[config.mk]
export PLATFORM = asap7
export DESIGN_NAME = proc_run_ctrl
export DESIGN_NICKNAME = d
export VERILOG_FILES = /design/src/rtl/proc_run_ctrl_pkg.sv /design/src/rtl/trace_fifo.sv /design/src/rtl/proc_run_ctrl.sv
export SDC_FILE = /design/constraint.sdc
export NUM_CORES = 1
export LEC_CHECK = 0
export BUFFER_PORTS_ARGS = -buffer_cell BUFx4_ASAP7_75t_R
export CAP_MARGIN = 20
export CORE_MARGIN = 1
export CORE_UTILIZATION = 50
export CORNER = TC
export DETAILED_ROUTE_END_ITERATION = 8
export GPL_ROUTABILITY_DRIVEN = 1
export PLACE_DENSITY = 0.72
export SYNTH_ARGS = -nofsm -noshare
export SYNTH_HDL_FRONTEND = slang
export SYNTH_HIERARCHICAL = 1
export SYNTH_MINIMUM_KEEP_SIZE = 0
export SYNTH_SLANG_ARGS = --single-unit
[constraint.sdc]
# times in ps, capacitances in fF
create_clock -name clk -period 490 [get_ports clk]
set_input_delay 49 -clock clk [delete_from_list [all_inputs] [get_ports clk]]
set_output_delay 49 -clock clk [all_outputs]
set_load 5 [all_outputs]
[src/rtl/proc_run_ctrl_pkg.sv]
// Shared types and width helpers for the processor run controller.
package proc_run_ctrl_pkg;

  typedef enum logic [1:0] {
    StIdle  = 2'd0,
    StReset = 2'd1,
    StRun   = 2'd2,
    StStop  = 2'd3
  } state_e;

  localparam int unsigned CycleW = 32;

  // Bits needed to hold the values 0..max_val inclusive.
  function automatic int unsigned cnt_width(input int unsigned max_val);
    return $clog2(max_val + 1);
  endfunction

endpackage

[src/rtl/trace_fifo.sv]
// Show-ahead trace FIFO with sticky overflow flag and synchronous clear.
module trace_fifo #(
  parameter int unsigned DATA_W = 32,
  parameter int unsigned DEPTH  = 8
) (
  input  logic                   clk,
  input  logic                   reset,
  input  logic                   clear,
  input  logic                   push,
  input  logic [DATA_W-1:0]      data_in,
  input  logic                   pop,
  output logic [DATA_W-1:0]      data_out,
  output logic                   empty,
  output logic                   full,
  output logic [$clog2(DEPTH):0] level,
  output logic                   overflow
);

  localparam int unsigned AddrW = $clog2(DEPTH);
  localparam logic [AddrW:0] LvlOne = (AddrW + 1)'(1);
  localparam logic [AddrW-1:0] PtrOne = AddrW'(1);

  logic [DATA_W-1:0] mem_q [DEPTH];
  logic [AddrW-1:0]  wr_ptr_q, rd_ptr_q;
  logic [AddrW:0]    level_q;
  logic              overflow_q;
  logic              do_push, do_pop;

  assign empty    = (level_q == '0);
  assign full     = (level_q == (AddrW + 1)'(DEPTH));
  assign do_pop   = pop && !empty;
  // A pop in the same cycle frees the slot, so a push into a full FIFO still lands.
  assign do_push  = push && (!full || do_pop);
  assign level    = level_q;
  assign overflow = overflow_q;
  assign data_out = empty ? '0 : mem_q[rd_ptr_q];

  always_ff @(posedge clk or negedge reset) begin
    if (!reset) begin
      wr_ptr_q   <= '0;
      rd_ptr_q   <= '0;
      level_q    <= '0;
      overflow_q <= 1'b0;
    end else if (clear) begin
      wr_ptr_q   <= '0;
      rd_ptr_q   <= '0;
      level_q    <= '0;
      overflow_q <= 1'b0;
    end else begin
      if (do_push) wr_ptr_q <= wr_ptr_q + PtrOne;
      if (do_pop)  rd_ptr_q <= rd_ptr_q + PtrOne;
      if (do_push && !do_pop) begin
        level_q <= level_q + LvlOne;
      end else if (!do_push && do_pop) begin
        level_q <= level_q - LvlOne;
      end
      if (push && !do_push) overflow_q <= 1'b1;
    end
  end

  always_ff @(posedge clk) begin
    if (do_push && !clear) mem_q[wr_ptr_q] <= data_in;
  end

endmodule

[src/rtl/proc_run_ctrl.sv]
// Run controller: sequences core reset, counts run cycles, traces result changes,
// and stops the run on halt (stable result) or cycle timeout.
module proc_run_ctrl
  import proc_run_ctrl_pkg::*;
#(
  parameter int unsigned DATA_W        = 32,
  parameter int unsigned RST_CYCLES    = 2,
  parameter int unsigned TRACE_DEPTH   = 8,
  parameter int unsigned STABLE_CYCLES = 16,
  parameter int unsigned TIMEOUT       = 4096
) (
  input  logic                         clk,
  input  logic                         reset,
  input  logic                         start,
  input  logic [DATA_W-1:0]            result,
  output logic                         core_reset,
  output logic                         busy,
  output logic                         done,
  output logic                         timed_out,
  output logic [CycleW-1:0]            cycle_count,
  input  logic                         trace_rd_en,
  output logic [DATA_W-1:0]            trace_data,
  output logic                         trace_empty,
  output logic [$clog2(TRACE_DEPTH):0] trace_level,
  output logic                         trace_overflow
);

  localparam int unsigned StableW = cnt_width(STABLE_CYCLES);
  localparam int unsigned RstW    = cnt_width(RST_CYCLES);

  state_e              state_q, state_d;
  logic [RstW-1:0]     rst_cnt_q, rst_cnt_d;
  logic [StableW-1:0]  stable_q, stable_d;
  logic [DATA_W-1:0]   prev_q, prev_d;
  logic                first_q, first_d;
  logic [CycleW-1:0]   cycle_q, cycle_d;
  logic                done_q, done_d;
  logic                timed_out_q, timed_out_d;
  logic                fifo_clear, push;
  logic                unused_fifo_full;

  always_comb begin
    state_d     = state_q;
    rst_cnt_d   = rst_cnt_q;
    stable_d    = stable_q;
    prev_d      = prev_q;
    first_d     = first_q;
    cycle_d     = cycle_q;
    done_d      = done_q;
    timed_out_d = timed_out_q;
    fifo_clear  = 1'b0;
    push        = 1'b0;
    unique case (state_q)
      StIdle, StStop: begin
        if (start) begin
          state_d     = StReset;
          rst_cnt_d   = RstW'(RST_CYCLES - 1);
          done_d      = 1'b0;
          timed_out_d = 1'b0;
          cycle_d     = '0;
          fifo_clear  = 1'b1;
        end
      end
      StReset: begin
        if (rst_cnt_q == '0) begin
          state_d = StRun;
          first_d = 1'b1;
        end else begin
          rst_cnt_d = rst_cnt_q - RstW'(1);
        end
      end
      StRun: begin
        first_d = 1'b0;
        if (cycle_q != '1) cycle_d = cycle_q + CycleW'(1);
        if (first_q || (result != prev_q)) begin
          push     = 1'b1;
          prev_d   = result;
          stable_d = StableW'(1);
        end else begin
          stable_d = stable_q + StableW'(1);
        end
        // Halt takes priority when both end conditions land on the same cycle.
        if (stable_d == StableW'(STABLE_CYCLES)) begin
          state_d = StStop;
          done_d  = 1'b1;
        end else if (cycle_d == CycleW'(TIMEOUT)) begin
          state_d     = StStop;
          timed_out_d = 1'b1;
        end
      end
      default: state_d = StIdle;
    endcase
  end

  always_ff @(posedge clk or negedge reset) begin
    if (!reset) begin
      state_q     <= StIdle;
      rst_cnt_q   <= '0;
      stable_q    <= '0;
      prev_q      <= '0;
      first_q     <= 1'b0;
      cycle_q     <= '0;
      done_q      <= 1'b0;
      timed_out_q <= 1'b0;
    end else begin
      state_q     <= state_d;
      rst_cnt_q   <= rst_cnt_d;
      stable_q    <= stable_d;
      prev_q      <= prev_d;
      first_q     <= first_d;
      cycle_q     <= cycle_d;
      done_q      <= done_d;
      timed_out_q <= timed_out_d;
    end
  end

  assign core_reset  = (state_q != StRun);
  assign busy        = (state_q == StReset) || (state_q == StRun);
  assign done        = done_q;
  assign timed_out   = timed_out_q;
  assign cycle_count = cycle_q;

  trace_fifo #(
    .DATA_W (DATA_W),
    .DEPTH  (TRACE_DEPTH)
  ) u_trace_fifo (
    .clk      (clk),
    .reset    (reset),
    .clear    (fifo_clear),
    .push     (push),
    .data_in  (result),
    .pop      (trace_rd_en),
    .data_out (trace_data),
    .empty    (trace_empty),
    .full     (unused_fifo_full),
    .level    (trace_level),
    .overflow (trace_overflow)
  );

endmodule

==> results.yml, run 1 <==
worst_setup_path:
  cp.required_ps: 566
  reg2regPathDepth: 11
  crit_arrival_ps: 546
  crit_fanout: 18
  path_class: "flop to flop"
  cp-end-kind: "flop"
  crit_top_cell: "AND5x1"
  slowest_delay_ps: 71
  crit_chain: "NAND2x1 -> OA21x2 -> AND5x1 -> AND5x1 -> AND5x1 -> NOR2x1 -> OA211x2 -> AND3x2 -> BUFx6f -> NOR2x1 -> AO21x2"
  crit_path_start_kind: "flop"
  rrSetupSlack_ps: 20
  slowest_stage: "DFFASRHQNx1"
timing:
  skew_ps: 10.9
  hold_viol_final: 0
  relSlewSlack_pct: 31.1
  fin_crit_ps: 470
  min_period_over_period_pct: 95.8
  worst_pin_slew_ps: 220
  finalSetupTns_ps: 0
  final-max-slew-violation-count: 0
  setup_violations: 0
  rsz0062_at_grt: "false"
  fmax_ghz: 2.13
  fin_ws_ps: 20.4
cells_and_area:
  area_delta_synth_final_pct: 8.87
  nNetsFinal: 2105
  antenna_cells: 0
  design_area_um2: 273
  fillCellCount: 2470
  post_route_cells_drive_above_1_share_pct: 26.4
  utilization_pct: 55.2
global_routing:
  grt_max_degree: 103
  track_usage_pct: 10.2
  grt_remaining_overflow: 0
  grt_pass1_wl_um: 7970
  grt_pass1_vias: 15271
clock_network:
  cts_root_buf: "BUFx8"
  cts_sinks: 343
  cts_max_level: 1
  clk_latency_ps: 92
  cts_setup_buffers: 0
  cts_tree: "built"
  cts_made_buffers: 20
  clockBufferDepth: 3
  clk_pin_slew_ps: 18
floorplan:
  die_h_um: 24.4
  core-area_um2: 494
  die_w_um: 24.4
  dieArea_um2: 594
  ios: 110
  start_util_pct: 50.7
  num_rows: 82
synth:
  ys_warn_count: 33
  synthesis.area_um2: 250
  synthesis.instances: 1903
  syn_area_per_cell_um2: 0.132
job:
  maxCapViolations: 0
place:
  dpl_cell_area_um2: 261
  gp_congestion: 0.551
  place_ws_ps: 21.9
  portBuffers: 109
  dpl.hpwl_um: 3300
pwr:
  p_per_area_nw_per_um2: 16700
  power_leakage_nw: 225
  ir_drop_v: 0.00483
hold_path:
  whs_path_depth: 3
  hold_path_class: "input pin to flop"
drt:
  m2_length_um: 2070
  drc_errors: 0
  ant_nets: 0
  routed_wirelength_um: 5110
  wl_m4_um: 430
  top_layer: "M6"
  vias: 16846
  wl_per_cell_um: 2.28
  wl_m3_um: 2500
  drt_first_pass_iters: 4
  vias_per_cell: 7.50
  drtIter0Drc: 423
outcome:
  status: "finished, final reports clean"
==> placed cells by master (no fill, tap or decap), drive strengths merged, types with 16 or more instances in the layout <==
cell       instances
TIEHI             87
AO21             325
OAI21             20
XOR2              18
INV              192
OR4               16
NOR2             301
NAND2            151
DFFASRHQN         87
OA211            136
OA21              37
BUF              219
AND3              45
DFFHQN           256
AO32              16
OR3               87
==> layer usage <==
metal	vias to the layer above	track usage [%]
M3	825	21.2
M6	0	0
M1	6607	-
M2	9300	25.2
M4	112	2.04
M7	-	0
M5	2	1.33
==> area by class of cell <==
| cell class | count | area (um2) | share of cell area [%] |
|---|---|---|---|
| Multi-Input combinational cell | 1241 | 120 | 44.2 |
| Sequential cell | 343 | 108 | 39.5 |
| Timing Repair Buffer | 192 | 18.9 | 6.94 |
| Inverter | 184 | 8.08 | 2.96 |
| Clock buffer | 27 | 7.86 | 2.88 |
| Tap cell | 164 | 4.78 | 1.75 |
| Tie cell | 87 | 3.81 | 1.40 |
| Clock inverter | 9 | 1.04 | 0.380 |
==> state kept, by name (all words and copies together) (netlist names) <==
name,cells
cycle_count,32
done,1
first_q,1
prev_q,32
rst_cnt_q,2
stable_q,5
state_q,2
timed_out,1
u_trace_fifo/level,4
u_trace_fifo/mem_q,256
u_trace_fifo/overflow,1
u_trace_fifo/rd_ptr_q,3
u_trace_fifo/wr_ptr_q,3
==> worst paths after layout <==
check                                       from                             endpoint
max in group asynchronous                  reset               prev_q[14]$_DFFE_PN0P_
min                                        start             rst_cnt_q[0]$_DFFE_PN0P_
max reg2reg                prev_q[5]$_DFFE_PN0P_  u_trace_fifo/mem_q[7][20]$_DFFE_PP_
max                        prev_q[5]$_DFFE_PN0P_  u_trace_fifo/mem_q[7][20]$_DFFE_PP_
min in group asynchronous                  reset          cycle_count[27]$_DFFE_PN0P_
min reg2reg                     done$_DFFE_PN0P_                     done$_DFFE_PN0P_
==> where the power goes <==
part	total (mW)	switching [mW]	internal [mW]
sequential	1.67	0.268	1.40
combinational	2.23	1.09	1.14
clock	0.652	0.301	0.350
==> metrics by stage <==
| step | power [mW] | std cells | hold slack, ps |
|---|---|---|---|
| 2_1_floorplan | 3.64 | 1988 | 27.8 |
| 3_3_place_gp | 3.90 | 2179 | 57.0 |
| 3_5_place_dp | 3.92 | 2179 | 58.5 |
| 4_1_cts | 4.57 | 2247 | 6.08 |
| 5_1_grt | 4.70 | 2247 | 7.23 |
| 6_report | 4.55 | 2247 | 11.8 |
==> what timing repair did <==
| action | in CTS | in global routing |
|---|---|---|
| setup endpoints to repair | 0 | 1 |
| resized for setup | 0 | 1 |
| hold buffers | 32 | 0 |
| endpoints found under the hold margin | 290 | 0 |
==> worst max-delay path, delay by kind of cell, from the launching register on <==
family,cells,cell delay [ps]
flops,1,71
simple gates,7,234
buf+inv,1,37
compound gates,3,104
Power figures use the tool's default switching activity.
==> inputs of run 2 (changes only) <==
--- a/config.mk
+++ b/config.mk
@@ -15,6 +15,4 @@
 export PLACE_DENSITY = 0.72
 export SYNTH_ARGS = -nofsm -noshare
 export SYNTH_HDL_FRONTEND = slang
-export SYNTH_HIERARCHICAL = 1
-export SYNTH_MINIMUM_KEEP_SIZE = 0
 export SYNTH_SLANG_ARGS = --single-unit
==> results.yml, run 2 <==
global_routing:
  track_usage_pct: 10.2
  grt_pass1_vias: 15776
  grt_remaining_overflow: 0
  grt_max_degree: 88
  grt_pass1_wl_um: 8200
place:
  gp_congestion: 0.548
  portBuffers: 109
  dpl.hpwl_um: 3330
pwr:
  comb_power_share_pct: 49.9
  p_per_area_nw_per_um2: 16400
  p_clk_share_pct: 13.6
  p_total_mw: 4.51
  p_int_mw: 2.87
  ir_drop_v: 0.00706
  power_switching_mw: 1.64
  power_switching_share_pct: 36.3
  power_leakage_nw: 227
  power_frac_seq_pct: 36.4
synth:
  synthAdderAreaFrac_pct: 0.184
  ys_ff_latch: 343
  synthTopCellsByArea: "DFFHQNx1 29%, DFFASRHQNx1 13%, NAND2x1 12%"
  synth_xor_xnor_area_share_pct: 2.59
  synth.top_cell.area_share_pct: 29.4
  syn_area_per_cell_um2: 0.130
  ys_types: 44
  synth_comb_area_leader: "simple AND/OR/NAND/NOR gates"
  synth.most_common_cell: "NAND2x1"
  synthesis.instances: 1957
  synthFlopType: "DFFHQNx1"
  synth-compound-area-share_pct: 22.2
  synthArstFlopShare_pct: 25.4
  synthesis.area_um2: 254
  yosys.area_share.simple_pct: 23.9
  ys_warn_count: 1
  yosys.area.top_type: "DFFHQNx1"
  ys_top_cells_by_count: "340 x NAND2x1, 256 x DFFHQNx1, 212 x OA21x2"
  yosysSeqAreaShare_pct: 42.4
drt:
  wl_per_cell_um: 2.31
  drt_first_pass_iters: 3
  vias_per_cell: 7.72
  drtIter0Drc: 422
  routed_wirelength_um: 5220
  ant_nets: 0
  vias: 17468
  drc_errors: 0
worst_setup_path:
  crit_top_cell: "AND3x1"
  slowest_delay_ps: 72
  path_class: "flop to output port"
  cp-end-kind: "output port"
  slowest_stage: "DFFASRHQNx1"
  reg2regPathDepth: 9
  crit_arrival_ps: 417
  crit_chain: "AND3x1 -> NAND2x1 -> BUFx3 -> AND3x1 -> BUFx4"
  cp.required_ps: 441
  rrSetupSlack_ps: 48
  crit_fanout: 24
  crit_path_start_kind: "flop"
timing:
  setup_violations: 0
  rsz0062_at_grt: "false"
  hold_viol_final: 0
  finalSetupTns_ps: 0
  fin_crit_ps: 466
  final-max-slew-violation-count: 0
  skew_ps: 10.1
  worst_pin_slew_ps: 248
  relSlewSlack_pct: 22.5
  min_period_over_period_pct: 95.2
  fmax_ghz: 2.14
cells_and_area:
  largest_reg_flops: 256
  nNetsFinal: 2119
  area_delta_synth_final_pct: 8.48
  final_common_cell: "NAND2x1"
  top_register: "u_trace_fifo.mem_q"
  post_route_cells_drive_above_1_share_pct: 30.4
  antenna_cells: 0
  layout_common_cells: "340 x NAND2x1, 256 x DFFHQNx1, 212 x OA21x2"
clock_network:
  clk_pin_slew_ps: 17
  clk_latency_ps: 92
  clockBufferDepth: 3
  ctsResizeCount: 0
  cts_tree: "built"
  cts_made_buffers: 20
  cts_root_buf: "BUFx8"
  cts_sinks: 343
  cts_max_level: 1
floorplan:
  dieArea_um2: 601
  core-area_um2: 503
  die_w_um: 24.5
  start_util_pct: 50.4
  num_rows: 83
  die_h_um: 24.5
  ios: 110
hold_path:
  hold_path_class: "input pin to async pin"
job:
  maxCapViolations: 0
outcome:
  status: "finished, final reports clean"
-- run 2: path summary, 6_finish.rpt --
kind                                                         from                             endpoint
worst max-delay path            u_trace_fifo.level[2]$_DFFE_PN0P_                       trace_data[16]
worst min-delay path                                        reset          cycle_count[22]$_DFFE_PN0P_
worst max register to register             state_q[1]$_DFFE_PN0P_  u_trace_fifo.mem_q[6][10]$_DFFE_PP_
worst min register to register           rst_cnt_q[0]$_DFFE_PN0P_             rst_cnt_q[0]$_DFFE_PN0P_
max in group asynchronous                                   reset               prev_q[17]$_DFFE_PN0P_
min in group clk                                        result[4]                prev_q[4]$_DFFE_PN0P_
-- run 2: repair_timing --
action,CTS,global route
setup buffers,0,3
endpoints found under the setup margin,0,2
hold buffers,34,0
hold endpoints to repair,284,0
-- run 2: cells by family (layout without fill, tap and decap cells) --
| group | after synthesis | count (layout) |
|---|---|---|
| and+or+nand+nor | 671 | 671 |
| AOI/OAI and AO/OA | 540 | 540 |
| buffers and inverters | 359 | 412 |
| DFF | 343 | 343 |
| xor gates and xnor gates | 40 | 40 |
| adders and majority gates | 3 | 3 |
| other | 1 | 87 |
-- run 2: layout make-up --
| class | instances | area [um2] |
|---|---|---|
| flip-flops and latches | 343 | 108 |
| well taps | 166 | 4.84 |
| tie cells | 87 | 3.81 |
| multi-input cells | 1254 | 124 |
| clock buffers | 29 | 7.39 |
| fillers | 2587 | 228 |
| inverters | 190 | 8.34 |
| clock inverters | 7 | 0.816 |
| repair buffers | 186 | 18.4 |
-- run 2: metrics by stage --
| stage | utilization (%) | cell area [um2] | worst slack [ps] | hold slack [ps] | cells |
|---|---|---|---|---|---|
| finish | 54.7 | 275 | 23.7 | 1.76 | 2262 |
| global route | 54.7 | 275 | 8.90 | 2.95 | 2262 |
| CTS | 54.6 | 275 | 17.3 | 7.38 | 2259 |
| detailed placement | 52.5 | 264 | 53.1 | 61.9 | 2189 |
| global placement | 52.5 | 264 | 56.4 | 61.9 | 2189 |
| floorplan | - | 257 | 62.9 | 27.8 | 2043 |
-- run 2: per-layer routing --
layer | wire (um) | GRT usage [%] | vias up
M7 | 0 | 0 | -
M1 | - | - | 6653
M2 | 2080 | 25.8 | 9705
M5 | 107 | 1.48 | 0
M4 | 551 | 2.04 | 98
M6 | 0 | 0 | 0
M3 | 2480 | 20.5 | 1012
-- run 2: power by group through the flow --
stage,Clock (mW),Combinational [mW],Sequential [mW]
after global placement,0,2.22,1.68
after detailed placement,0,2.24,1.68
after floorplan,0,1.92,1.65
final,0.616,2.25,1.65
after global routing,0.643,2.37,1.67
after CTS,0.621,2.25,1.65
-- run 2: critical path: cells and delay by family (launching register included) --
family	cells	cell delay (ps)
buf+inv	2	101
flops	1	72
simple gates	3	145
